$ cat config.mk
export PLATFORM = ihp-sg13g2
export DESIGN_NAME = alu_exec_unit
export DESIGN_NICKNAME = d
export VERILOG_FILES = /design/src/rtl/arm_pkg.sv /design/src/rtl/reg32_en.sv /design/src/rtl/alu_exec_unit.sv
export SDC_FILE = /design/constraint.sdc
export NUM_CORES = 1
export LEC_CHECK = 0
export BUFFER_PORTS_ARGS = -buffer_cell sg13g2_buf_2
export CAP_MARGIN = 20
export CORE_ASPECT_RATIO = 0.75
export CORE_MARGIN = 20
export CORE_UTILIZATION = 65
export CTS_CLUSTER_DIAMETER = 100
export CTS_CLUSTER_SIZE = 4
export DETAILED_ROUTE_END_ITERATION = 10
export PLACE_DENSITY = 0.84
export SYNTH_ARGS = -nofsm -noshare
export SYNTH_HDL_FRONTEND = slang
export SYNTH_SLANG_ARGS = --single-unit
$ cat constraint.sdc
create_clock -name CLK -period 4.7 [get_ports CLK]
set_clock_uncertainty 0.05 [all_clocks]
set_input_delay 0.47 -clock CLK [delete_from_list [all_inputs] [get_ports CLK]]
set_output_delay 0.47 -clock CLK [all_outputs]
set_load 0.01 [all_outputs]
$ cat src/rtl/arm_pkg.sv
// rtl/arm_pkg.sv - shared opcode, condition and flag constants for the ARM-subset datapath
package arm_pkg;

  // Data-processing opcodes (ARM encoding order)
  localparam logic [4:0] OP_AND    = 5'd0;
  localparam logic [4:0] OP_EOR    = 5'd1;
  localparam logic [4:0] OP_SUB    = 5'd2;
  localparam logic [4:0] OP_RSB    = 5'd3;
  localparam logic [4:0] OP_ADD    = 5'd4;
  localparam logic [4:0] OP_ADC    = 5'd5;
  localparam logic [4:0] OP_SBC    = 5'd6;
  localparam logic [4:0] OP_RSC    = 5'd7;
  localparam logic [4:0] OP_TST    = 5'd8;
  localparam logic [4:0] OP_TEQ    = 5'd9;
  localparam logic [4:0] OP_CMP    = 5'd10;
  localparam logic [4:0] OP_CMN    = 5'd11;
  localparam logic [4:0] OP_ORR    = 5'd12;
  localparam logic [4:0] OP_MOV    = 5'd13;
  localparam logic [4:0] OP_BIC    = 5'd14;
  localparam logic [4:0] OP_MVN    = 5'd15;

  // Address-arithmetic opcodes; these never touch the flags
  localparam logic [4:0] OP_PASSB  = 5'd16;
  localparam logic [4:0] OP_SUBAB  = 5'd17;
  localparam logic [4:0] OP_INCB4  = 5'd18;
  localparam logic [4:0] OP_ADDAB  = 5'd19;
  localparam logic [4:0] OP_PASSA  = 5'd20;
  localparam logic [4:0] OP_INCB4M = 5'd21;
  localparam logic [4:0] OP_DECB4  = 5'd22;
  localparam logic [4:0] OP_INCA4  = 5'd23;

  // Condition field codes
  localparam logic [3:0] COND_EQ = 4'd0;
  localparam logic [3:0] COND_NE = 4'd1;
  localparam logic [3:0] COND_CS = 4'd2;
  localparam logic [3:0] COND_CC = 4'd3;
  localparam logic [3:0] COND_MI = 4'd4;
  localparam logic [3:0] COND_PL = 4'd5;
  localparam logic [3:0] COND_VS = 4'd6;
  localparam logic [3:0] COND_VC = 4'd7;
  localparam logic [3:0] COND_HI = 4'd8;
  localparam logic [3:0] COND_LS = 4'd9;
  localparam logic [3:0] COND_GE = 4'd10;
  localparam logic [3:0] COND_LT = 4'd11;
  localparam logic [3:0] COND_GT = 4'd12;
  localparam logic [3:0] COND_LE = 4'd13;
  localparam logic [3:0] COND_AL = 4'd14;

  // Bit positions inside the {C,Z,V,N} flag vector
  localparam int FLG_C = 3;
  localparam int FLG_Z = 2;
  localparam int FLG_V = 1;
  localparam int FLG_N = 0;

endpackage

$ cat src/rtl/reg32_en.sv
// rtl/reg32_en.sv - 32-bit load-enabled register with asynchronous active-low clear
module reg32_en (
  input  logic        i_clk,
  input  logic        i_rst_n,
  input  logic        i_en,
  input  logic [31:0] i_d,
  output logic [31:0] o_q
);

  logic [31:0] r_q;

  // Capture on enabled rising edge; clear immediately when reset drops
  always_ff @(posedge i_clk or negedge i_rst_n) begin
    if (!i_rst_n) begin
      r_q <= 32'h0000_0000;
    end else if (i_en) begin
      r_q <= i_d;
    end
  end

  assign o_q = r_q;

endmodule

$ cat src/rtl/alu_exec_unit.sv
// rtl/alu_exec_unit.sv - ALU, condition tester and result register of the execution core
module alu_exec_unit
  import arm_pkg::*;
(
  input  logic        CLK,
  input  logic        RESET,
  input  logic [31:0] A,
  input  logic [31:0] B,
  input  logic        CIN,
  input  logic [4:0]  OP,
  input  logic [3:0]  FLAGS_IN,
  input  logic [3:0]  COND,
  input  logic        LD,
  output logic [31:0] ALU_OUT,
  output logic [3:0]  FLAGS,
  output logic        COND_TRUE,
  output logic [31:0] REG_Q
);

  // Effective adder operands; every arithmetic op is x + y + c
  logic [31:0] w_x;
  logic [31:0] w_y;
  logic        w_c;
  logic        w_arith;
  logic        w_ext;
  logic [31:0] w_other;
  logic [32:0] w_sum;
  logic [31:0] w_t;

  // Decode opcode into adder operands, or a non-adder result
  always_comb begin
    w_x     = A;
    w_y     = B;
    w_c     = 1'b0;
    w_arith = 1'b0;
    w_ext   = 1'b0;
    w_other = 32'h0000_0000;
    case (OP)
      OP_AND, OP_TST: w_other = A & B;
      OP_EOR, OP_TEQ: w_other = A ^ B;
      OP_SUB, OP_CMP: begin
        w_arith = 1'b1;
        w_y     = ~B;
        w_c     = 1'b1;
      end
      OP_RSB: begin
        w_arith = 1'b1;
        w_x     = B;
        w_y     = ~A;
        w_c     = 1'b1;
      end
      OP_ADD, OP_CMN: w_arith = 1'b1;
      OP_ADC: begin
        w_arith = 1'b1;
        w_c     = CIN;
      end
      OP_SBC: begin
        w_arith = 1'b1;
        w_y     = ~B;
        w_c     = CIN;
      end
      OP_RSC: begin
        w_arith = 1'b1;
        w_x     = B;
        w_y     = ~A;
        w_c     = CIN;
      end
      OP_ORR: w_other = A | B;
      OP_MOV: w_other = B;
      OP_BIC: w_other = A & ~B;
      OP_MVN: w_other = ~B;
      OP_PASSB: begin
        w_ext   = 1'b1;
        w_other = B;
      end
      OP_SUBAB: begin
        w_ext   = 1'b1;
        w_other = A - B;
      end
      OP_INCB4, OP_INCB4M: begin
        w_ext   = 1'b1;
        w_other = B + 32'd4;
      end
      OP_ADDAB: begin
        w_ext   = 1'b1;
        w_other = A + B;
      end
      OP_PASSA: begin
        w_ext   = 1'b1;
        w_other = A;
      end
      OP_DECB4: begin
        w_ext   = 1'b1;
        w_other = B - 32'd4;
      end
      OP_INCA4: begin
        w_ext   = 1'b1;
        w_other = A + 32'd4;
      end
      default: begin
        w_ext   = 1'b1;
        w_other = 32'h0000_0000;
      end
    endcase
  end

  // 33-bit sum so bit 32 carries out as C (not-borrow for subtracts)
  assign w_sum = {1'b0, w_x} + {1'b0, w_y} + {32'h0000_0000, w_c};
  assign w_t   = w_arith ? w_sum[31:0] : w_other;

  assign ALU_OUT = w_t;

  // Flag generation: address ops pass flags through, logic ops keep V and take C from CIN
  always_comb begin
    FLAGS = FLAGS_IN;
    if (!w_ext) begin
      FLAGS[FLG_Z] = (w_t == 32'h0000_0000);
      FLAGS[FLG_N] = w_t[31];
      if (w_arith) begin
        FLAGS[FLG_C] = w_sum[32];
        FLAGS[FLG_V] = (w_x[31] == w_y[31]) && (w_t[31] != w_x[31]);
      end else begin
        FLAGS[FLG_C] = CIN;
        FLAGS[FLG_V] = FLAGS_IN[FLG_V];
      end
    end
  end

  // Condition test against the current (incoming) flags
  always_comb begin
    COND_TRUE = 1'b1;
    case (COND)
      COND_EQ: COND_TRUE = FLAGS_IN[FLG_Z];
      COND_NE: COND_TRUE = !FLAGS_IN[FLG_Z];
      COND_CS: COND_TRUE = FLAGS_IN[FLG_C];
      COND_CC: COND_TRUE = !FLAGS_IN[FLG_C];
      COND_MI: COND_TRUE = FLAGS_IN[FLG_N];
      COND_PL: COND_TRUE = !FLAGS_IN[FLG_N];
      COND_VS: COND_TRUE = FLAGS_IN[FLG_V];
      COND_VC: COND_TRUE = !FLAGS_IN[FLG_V];
      COND_HI: COND_TRUE = FLAGS_IN[FLG_C] && !FLAGS_IN[FLG_Z];
      COND_LS: COND_TRUE = !FLAGS_IN[FLG_C] || FLAGS_IN[FLG_Z];
      COND_GE: COND_TRUE = (FLAGS_IN[FLG_N] == FLAGS_IN[FLG_V]);
      COND_LT: COND_TRUE = (FLAGS_IN[FLG_N] != FLAGS_IN[FLG_V]);
      COND_GT: COND_TRUE = !FLAGS_IN[FLG_Z] && (FLAGS_IN[FLG_N] == FLAGS_IN[FLG_V]);
      COND_LE: COND_TRUE = FLAGS_IN[FLG_Z] || (FLAGS_IN[FLG_N] != FLAGS_IN[FLG_V]);
      default: COND_TRUE = 1'b1;
    endcase
  end

  reg32_en u_result_reg (
    .i_clk   (CLK),
    .i_rst_n (RESET),
    .i_en    (LD),
    .i_d     (w_t),
    .o_q     (REG_Q)
  );

endmodule

==> results of run 1 <==
[worst max-delay path, stage by stage]
cell and delay (ns):
buf_2 0.09, nand2b_2 0.22, nor3_2 0.25, buf_1 0.14, o21ai_1 0.07, a221oi_1 0.16
buf_2 0.14, buf_1 0.09, a21oi_2 0.10, o21ai_1 0.12, buf_2 0.14, buf_1 0.08
nand3_1 0.11, a22oi_1 0.25, nand2_1 0.21, xnor2_1 0.17, nand2_1 0.06, nand4_1 0.44
nor4_2 0.25, nand4_1 0.15, or4_1 0.21, o21ai_1 0.10, buf_2 0.10
[power groups by stage]
stage                     Combinational [mW]  Sequential, mW  Clock [mW]
after CTS                               1.10           0.452       0.219
final                                   1.17           0.452       0.218
after global routing                    1.23           0.456       0.230
after global placement                  1.05           0.451           0
after detailed placement                1.09           0.453           0
after floorplan                        0.758           0.458           0
[through the flow]
step	utilization	worst slack (ns)	setup TNS [ns]	hold slack, ns	area (µm²)
global placement	0.677	-0.0545	-0.0545	0.235	26800
CTS	0.684	-0.0343	-0.0343	0.250	27000
finish	0.696	0.0395	0	0.249	27500
floorplan	-	0.878	0	0.250	26400
global route	0.696	-0.0691	-0.0691	0.269	27500
detailed placement	0.677	-0.134	-0.210	0.240	26800
[kinds of logic (layout without fill, tap and decap cells)]
| logic type | Yosys count | in the layout |
|---|---|---|
| XOR/XNOR | 181 | 181 |
| AND/OR/NAND/NOR | 1069 | 1069 |
| multiplexers | 65 | 65 |
| flip-flops | 32 | 32 |
| AO/OA/AOI/OAI | 704 | 704 |
| buffers and inverters | 446 | 641 |
[cells in the final DEF, fill, tap and decap left out, types with 16 or more instances in the layout]
cell type,count
buf_1,343
o21ai_1,256
nand2_1,255
nor2_1,221
a21oi_1,206
buf_2,188
xnor2_1,149
nand3_1,108
a221oi_1,107
nor3_1,96
inv_1,94
a22oi_1,78
mux2_1,62
nand4_1,58
a21o_1,52
nand2b_1,50
and2_1,45
nor2b_1,37
or2_1,34
nor4_1,33
xor2_1,32
dfrbpq_1,32
or4_1,20
nand3b_1,20
nor4_2,16
[metal layers]
layer	vias to the layer above	global-route usage
Metal3	2464	0.313
Metal5	-	0.0183
Metal2	9199	0.404
Metal1	9144	-
Metal4	338	0.0252
[cell type report]
type	instances	share of cell area
clock buffers	9	0.00772
inverters	95	0.0189
multi-input cells	2019	0.760
flip-flops and latches	32	0.0570
repair buffers	537	0.157
[synthesized netlist by cell type (32+ instances only)]
cell type	instances
a21oi_1	206
dfrbpq_1	32
nand2b_1	51
mux2_1	62
inv_1	95
nor2b_1	41
nand3_1	108
and2_1	46
nand2_1	257
nor2_1	222
o21ai_1	256
a221oi_1	107
xor2_1	32
buf_4	46
nor4_1	37
buf_1	210
nor3_1	97
buf_2	70
a21o_1	52
or2_1	34
a22oi_1	78
nand4_1	58
xnor2_1	149
[worst max path at each step]
stage                          end  startpoint  depth (start not counted)  slack (ns)
after floorplan           FLAGS[2]       OP[2]                         26        0.88
after global placement    FLAGS[2]       OP[4]                         22       -0.05
after detailed placement  FLAGS[2]       OP[4]                         23       -0.13
after CTS                 FLAGS[2]       OP[0]                         21       -0.03
after global routing      FLAGS[2]       OP[0]                         23       -0.07
final                     FLAGS[2]       OP[0]                         23        0.04
[what timing repair did]
| item | in CTS | in global routing |
|---|---|---|
| pin swaps | 3 | 25 |
| setup endpoints to repair | 3 | 5 |
| gates resized for setup | 1 | 32 |
| setup buffers | 6 | 44 |
==> metrics.txt, run 1 <==
outcome=completed; cts hold-fix bufs=0; core box area=39,500 µm²; Leak=892 nW; Num CTS Buffers=9; clk buf depth=2; Clock Power Share=0.119; Slew @ Worst Pin=0.586 ns; row count=45; Metal3 wire len=39,300 µm; total congestion overflow=0; Root Driver=buf_8; max_cap viols=0; PwrDens=66.8 nW/µm²; simple-gate portion of the synthesized area=0.365; TAP cells=0; startpoint types=primary input; io pins=150; FF/Latch Area=1570 µm²; Combinational Power Share=0.635; headroom to the max-slew limit=0.766; Gate Count Post-Synth=2,497; total wire length=88,300 µm; Tmin final=4.66 ns; register share of total power=0.246; RR Endpoint=u_result_reg.o_q[16]; Final Hold Vio Count=0; hold path depth=2; max-fanout violation count=0; routed vias=21,145; Post-route DRC=0; Layout Cells excl Fill=2,692; initial antenna violation count=0; mux share of post-synthesis cell area=0.0470; nets=2,775; first-pass GRT wire length=129,000 µm; clk sinks=32; multi-input logic area=20,900 µm²; ANT cells=0; post-synth top area share=0.0881; Int Pwr=1.01 mW; max reg flops=32; area delta synth->final=4.28%; Placer Congestion=0.672; Compound-Gate Fraction of Synth Area=0.278; clock slew at reported path FFs=0.03 ns; crit-path max FO=7; main flop type after synthesis=dfrbpq_1; largest net degree at the start of global routing=9; HP Class=flop to flop; die footprint=58,500 µm²; Starting DRT DRC Count=2,790; register-to-register setup slack=4.20 ns; Die Y=214 µm; Sw Share=0.452; Syn Nets=2,578; number of global-route vias before repair=18,496; #FFs+latches synth=32; synth warn=1; crit path kind=primary input to primary output; Pwr Total=1.84 mW; post-synthesis cell type count=40; arrival time at the worst endpoint=4.14 ns; latest clock arrival within the worst-skew pair=0.17 ns; xor/xnor share of the synthesized area=0.0996; TritonRoute pass-1 iters=6; Hold EP=u_result_reg.o_q[4]; Crit. End Element=primary output; H-tree depth=3; main combinational cell family by area after synthesis=simple AND/OR/NAND/NOR gates; Routed Metal4 length=13,800 µm; peak supply drop=0.00129 V; CTS tree=built; placed insts=2,633; Filler Cell Count=2,073; top cells by area, synth=o21ai_1, xnor2_1, a21oi_1, nand2_1, nor2_1; Port Buffers=149; GR Util All Layers=0.188; die width=273 µm; WL Metal2=30,700 µm; DR vias/cell=7.85; hpwl dp=72,500 µm; antenna viol nets, final=0; synthesized cell area=26,400 µm²; final-report max-slew violation count=0; Peak Freq=215 MHz; Register-to-Register Path Depth=1; Sw Pwr=0.831 mW; register area share after synthesis=0.0594; Final Cycle Share=0.992; Hold Startpoint=u_result_reg.o_q[4]; WL/cell=32.8 µm; Setup Viol. Count Final=0; r2r startpoint=u_result_reg.o_q[16]; post-synthesis area per instance=10.6 µm²; Top Layer Used=Metal5; CP required=4.18 ns; starting density of the core=0.667; share of post-route cells with drive strength above 1=0.0992; Synth area leader=o21ai_1
Note: power is estimated with default switching activity, not from simulation.
==> inputs of run 2 (changes only) <==
--- a/config.mk
+++ b/config.mk
@@ -13,7 +13,8 @@
 export CTS_CLUSTER_DIAMETER = 100
 export CTS_CLUSTER_SIZE = 4
 export DETAILED_ROUTE_END_ITERATION = 10
-export PLACE_DENSITY = 0.84
+export PLACE_DENSITY = 0.83
 export SYNTH_ARGS = -nofsm -noshare
 export SYNTH_HDL_FRONTEND = slang
+export SYNTH_HIERARCHICAL = 1
 export SYNTH_SLANG_ARGS = --single-unit
==> metrics.txt, run 2 <==
peak supply drop=0.00168 V; die footprint=59,400 µm²; max_cap viols=0; post-synth top area share=0.0887; nets=2,808; Setup TNS=0 ns; io pins=150; arrival time at the worst endpoint=4.15 ns; GRT busiest layer=Metal2; CTS tree=built; Hold EP=u_result_reg/o_q[8]; core box area=39,900 µm²; largest net degree at the start of global routing=9; TAP cells=0; Num CTS Buffers=9; outcome=completed; Syn Nets=2,617; hold path depth=1; post-synthesis cell type count=42; Synth area leader=o21ai_1; max-fanout violation count=0; area delta synth->final=3.89%; H-tree depth=3; Metal3 wire len=40,600 µm; Pwr Total=1.85 mW; Tmin final=4.67 ns; Area after DPL=27,200 µm²; hpwl dp=72,300 µm; worst hold margin=0.264 ns; Routed Metal4 length=11,700 µm; PwrDens=66.1 nW/µm²; register-to-register setup slack=4.21 ns; clock slew at reported path FFs=0.02 ns; clk buf depth=2; leading cell types in the layout, fill and taps excluded=buf_1, o21ai_1, nor2_1; final-report max-slew violation count=0; Final Hold Vio Count=0; #FFs+latches synth=32; placed insts=2,675; Hold Startpoint=u_result_reg/o_q[8]; HP Class=flop to flop; main flop type after synthesis=dfrbpq_1; crit-path max FO=8; most common cell in the synthesized netlist=o21ai_1; Starting DRT DRC Count=2,634; final worst setup slack=0.0259 ns; total congestion overflow=0; top cells by area, synth=o21ai_1, xnor2_1, a21oi_1, nor2_1, buf_1; synthesized cell area=26,900 µm²; register area share after synthesis=0.0583; CP required=4.18 ns; TritonRoute pass-1 iters=5; Metal3 Usage GRT=0.315; Port Buffers=149; Root Driver=buf_8; Post-Layout Inst Area=27,900 µm²; starting density of the core=0.674; max reg flops=32; Final Cycle Share=0.994; RR Endpoint=u_result_reg/o_q[19]; Register-to-Register Path Depth=1; Filler Cell Count=2,114; Die Y=216 µm; commonest non-fill, non-tap cell in the layout=buf_1; Leak=889 nW; crit path kind=primary input to primary output; synth warn=4; headroom to the max-slew limit=0.737; Post-route DRC=0; ANT cells=0; routed vias=20,991; Synth top cells by count=o21ai_1, nor2_1, a21oi_1; share of post-route cells with drive strength above 1=0.107; latest clock arrival within the worst-skew pair=0.17 ns; WL Metal2=31,200 µm; Slew @ Worst Pin=0.660 ns; antenna viol nets, final=0; GR Util All Layers=0.180; die width=275 µm; initial antenna violation count=0; Setup Viol. Count Final=0; startpoint types=primary input; first-pass GRT wire length=130,000 µm; Peak Freq=214 MHz; Placer Congestion=0.681; Setup WS pre-CTS=-0.587 ns; post-synthesis area per instance=10.6 µm²; Metal4 Track Usage GR=0.0209; DR vias/cell=7.70; Gate Count Post-Synth=2,536; number of global-route vias before repair=18,715; row count=45; clk sinks=32; WL/cell=32.0 µm; Core Util, Final=0.700; r2r startpoint=u_result_reg/o_q[19]; total wire length=87,200 µm; Layout Cells excl Fill=2,725; Crit. End Element=primary output; GR Util Metal2=0.377
==> run 2: changes by cell type after synthesis, moves of 8 or more <==
cell,delta
nand2_1,-77
a221oi_1,-14
buf_1,+13
a22oi_1,+22
a21oi_1,+20
nand3_1,-15
and3_1,+8
inv_1,-13
or2_1,+10
and2_1,+22
nor2_1,+30
==> run 2: cell families after synthesis <==
group                  share of synthesized area
AO/OA/AOI/OAI                              0.286
XOR/XNOR                                   0.100
buffers and inverters                      0.156
flip-flops                                0.0583
multiplexers                              0.0447
AND/OR/NAND/NOR                            0.355
==> run 2: repair_timing <==
item | in CTS | in global routing
gates resized for setup | 2 | 34
hold buffers | 0 | 0
setup buffers | 9 | 33
endpoints found under the setup margin | 1 | 3
pin swaps | 7 | 30
==> run 2: area by class of cell <==
cell class | count | area [µm²] | area share
Sequential cell | 32 | 1570 | 0.0561
Inverter | 89 | 501 | 0.0179
Clock buffer | 9 | 212 | 0.00760
Timing Repair Buffer | 547 | 4450 | 0.159
Multi-Input combinational cell | 2048 | 21200 | 0.759
==> run 2: worst max path at each step <==
stage / from / end / slack, ns / cells past startpoint
2_1_floorplan: OP[0] / FLAGS[2] / 0.90 / 25
3_3_place_gp: OP[3] / FLAGS[2] / -0.49 / 23
3_5_place_dp: OP[3] / FLAGS[2] / -0.59 / 23
4_1_cts: OP[0] / FLAGS[2] / 0.009 / 23
5_1_grt: OP[0] / FLAGS[2] / -0.07 / 24
6_report: OP[1] / FLAGS[2] / 0.03 / 24
==> run 2: per-layer routing <==
layer / up-vias / part of all wire
Metal2: 9145 / 0.36
Metal1: 9271 / -
Metal3: 2299 / 0.47
Metal5: - / 0.041
Metal4: 276 / 0.13
==> run 2: report_power, final <==
part           switching, mW  total (mW)  internal (mW)
logic                  0.727        1.17          0.446
registers             0.0195       0.461          0.442
clock network         0.0717       0.212          0.140
==> run 2: worst max-delay path: stages <==
cell	delay, ns
buf_2	0.10
buf_1	0.15
buf_1	0.14
buf_1	0.14
inv_2	0.11
a22oi_1	0.17
buf_8	0.13
nor2_1	0.10
buf_2	0.14
nor2_1	0.07
nor3_1	0.07
nor4_1	0.27
o21ai_1	0.14
nor4_1	0.21
nand4_1	0.39
nor4_2	0.24
nand4_1	0.15
or4_1	0.20
nor3_1	0.13
buf_2	0.12
nand4_1	0.16
nor4_2	0.15
a21o_1	0.10
buf_2	0.09
==> inputs of run 3 (changes only) <==
--- a/config.mk
+++ b/config.mk
@@ -5,15 +5,16 @@
 export SDC_FILE = /design/constraint.sdc
 export NUM_CORES = 1
 export LEC_CHECK = 0
+export ABC_AREA = 1
 export BUFFER_PORTS_ARGS = -buffer_cell sg13g2_buf_2
 export CAP_MARGIN = 20
 export CORE_ASPECT_RATIO = 0.75
 export CORE_MARGIN = 20
-export CORE_UTILIZATION = 65
+export CORE_UTILIZATION = 35
 export CTS_CLUSTER_DIAMETER = 100
 export CTS_CLUSTER_SIZE = 4
 export DETAILED_ROUTE_END_ITERATION = 10
-export PLACE_DENSITY = 0.83
+export PLACE_DENSITY = 0.51
 export SYNTH_ARGS = -nofsm -noshare
 export SYNTH_HDL_FRONTEND = slang
 export SYNTH_HIERARCHICAL = 1
==> metrics.txt, run 3 <==
synth warn=4; peak supply drop=0.00215 V; synthesized cell area=16,400 µm²; Combinational Power Share=0.542; Compound-Gate Fraction of Synth Area=0.239; Metal3 wire len=29,500 µm; share of post-route cells with drive strength above 1=0.195; H-tree depth=3; core box area=45,200 µm²; Post-route DRC=0; CP most frequent cell=nor2_2; GR Util All Layers=0.105; Syn Nets=1,821; Crit. End Element=primary output; cts hold-fix bufs=0; Synth area leader=nand2_1; startpoint types=primary input; CP required=4.18 ns; Clock Power Share=0.152; max_cap viols=0; RSZ-0062 raised after global routing=true; FF/Latch Area=1570 µm²; register area share after synthesis=0.0958; post-synthesis cell type count=36; Final Hold Vio Count=0; max-fanout violation count=0; multi-input logic area=12,900 µm²; clk sinks=32; most common cell in the synthesized netlist=nand2_1; Worst path slowest cell=a221oi_1; clock slew at reported path FFs=0.02 ns; WL Metal2=24,000 µm; worst hold margin=0.232 ns; Top Layer Used=Metal5; Routed Metal4 length=2240 µm; row count=48; commonest non-fill, non-tap cell in the layout=nand2_1; post-synthesis area per instance=9.41 µm²; CP max stage delay=0.18 ns; number of global-route vias before repair=11,995; latest clock arrival within the worst-skew pair=0.17 ns; clk buf depth=2; Slew @ Worst Pin=0.517 ns; Leak=1640 nW; area delta synth->final=20.0%; headroom to the max-slew limit=0.794; nets=2,173; antenna viol nets, final=0; Setup Viol. Count Final=0; TritonRoute pass-1 iters=5; #FFs+latches synth=32; total congestion overflow=0; simple-gate portion of the synthesized area=0.484; total wire length=55,800 µm; final worst setup slack=0.0260 ns; final-report max-slew violation count=0; Final Cycle Share=0.994; crit path kind=primary input to primary output; xor/xnor share of the synthesized area=0.0479; main combinational cell family by area after synthesis=simple AND/OR/NAND/NOR gates; starting density of the core=0.362; Setup WS pre-CTS=-0.249 ns; die footprint=65,800 µm²; post-synth top area share=0.172; Filler Cell Count=3,175; ANT cells=0; Peak Freq=214 MHz; Die Y=227 µm; arrival time at the worst endpoint=4.15 ns; WL/cell=26.7 µm; first-pass GRT wire length=80,000 µm; Gate Count Post-Synth=1,740; Num CTS Buffers=9; register share of total power=0.306; leading cell types in the layout, fill and taps excluded=nand2_1, buf_1, inv_1; Int Pwr=0.870 mW; hpwl dp=46,600 µm; io pins=150; routed vias=12,378; Port Buffers=149; Root Driver=buf_8; CTS tree=built; DR vias/cell=5.92; Sw Pwr=0.574 mW; Synth top cells by count=nand2_1, inv_1, o21ai_1; outcome=completed; PwrDens=73.6 nW/µm²; Sw Share=0.397; Starting DRT DRC Count=646; Placer Congestion=0.559; HP Class=flop to flop; TAP cells=0; Tmin final=4.67 ns; main flop type after synthesis=dfrbpq_1; mux share of post-synthesis cell area=0; largest net degree at the start of global routing=9; top cells by area, synth=nand2_1, o21ai_1, dfrbpq_1, nor2_1, inv_1; initial antenna violation count=0; max reg flops=32; crit-path max FO=5; die width=290 µm
## run 3: metrics by stage
stage | std cells | TNS [ns] | instance area [µm²] | total power, mW | util
floorplan | 1740 | 0 | 16400 | 0.898 | -
global placement | 1985 | -0.353 | 18100 | 1.16 | 0.401
detailed placement | 1985 | -0.466 | 18100 | 1.17 | 0.401
CTS | 1997 | -0.00752 | 18400 | 1.40 | 0.407
global route | 2090 | -1.22 | 19600 | 1.55 | 0.435
finish | 2090 | 0 | 19600 | 1.45 | 0.435
## run 3: what timing repair did
action | in CTS | in global routing
resized for setup | 7 | 110
setup buffers | 3 | 93
cloned | 0 | 0
pin swaps | 2 | 72
setup endpoints to repair | 6 | 11
## run 3: layout make-up
cell class,count,share of cell area
Clock buffer,9,0.0108
Inverter,224,0.0663
Multi-Input combinational cell,1401,0.659
Sequential cell,32,0.0798
Timing Repair Buffer,424,0.184
## run 3: worst paths after layout
path / startpoint / to / slack (ns) / depth (start not counted)
max in group asynchronous: RESET / u_result_reg/o_q[15] / 3.18 / 5
hold reg to reg: u_result_reg/o_q[23] / u_result_reg/o_q[23] / 0.23 / 2
hold / removal: u_result_reg/o_q[23] / u_result_reg/o_q[23] / 0.23 / 2
min in group asynchronous: RESET / u_result_reg/o_q[25] / 0.46 / 1
setup reg to reg: u_result_reg/o_q[8] / u_result_reg/o_q[8] / 4.24 / 2
setup / recovery: OP[3] / FLAGS[2] / 0.03 / 48
## run 3: routing by layer
| metal | up-vias | global-route usage |
|---|---|---|
| Metal5 | - | 0 |
| Metal4 | 6 | 0.00211 |
| Metal3 | 360 | 0.207 |
| Metal2 | 5647 | 0.208 |
| Metal1 | 6365 | - |
## run 3: cell families after synthesis
family	after synthesis
and+or+nand+nor	945
AOI/OAI and AO/OA	402
buffers and inverters	307
xor gates and xnor gates	54
DFF	32
## run 3: critical path: cells and delay by family
kind                   cells  cell delay [ns]
AO/OA/AOI/OAI              3             0.32
AND/OR/NAND/NOR           37             2.89
buffers and inverters      8             0.49
## run 3: power groups by stage
| stage | sequential (mW) | clock, mW | combinational (mW) |
|---|---|---|---|
| floorplan | 0.452 | 0 | 0.446 |
| global placement | 0.445 | 0 | 0.718 |
| detailed placement | 0.445 | 0 | 0.725 |
| CTS | 0.443 | 0.223 | 0.730 |
| global route | 0.446 | 0.233 | 0.868 |
| finish | 0.442 | 0.219 | 0.784 |
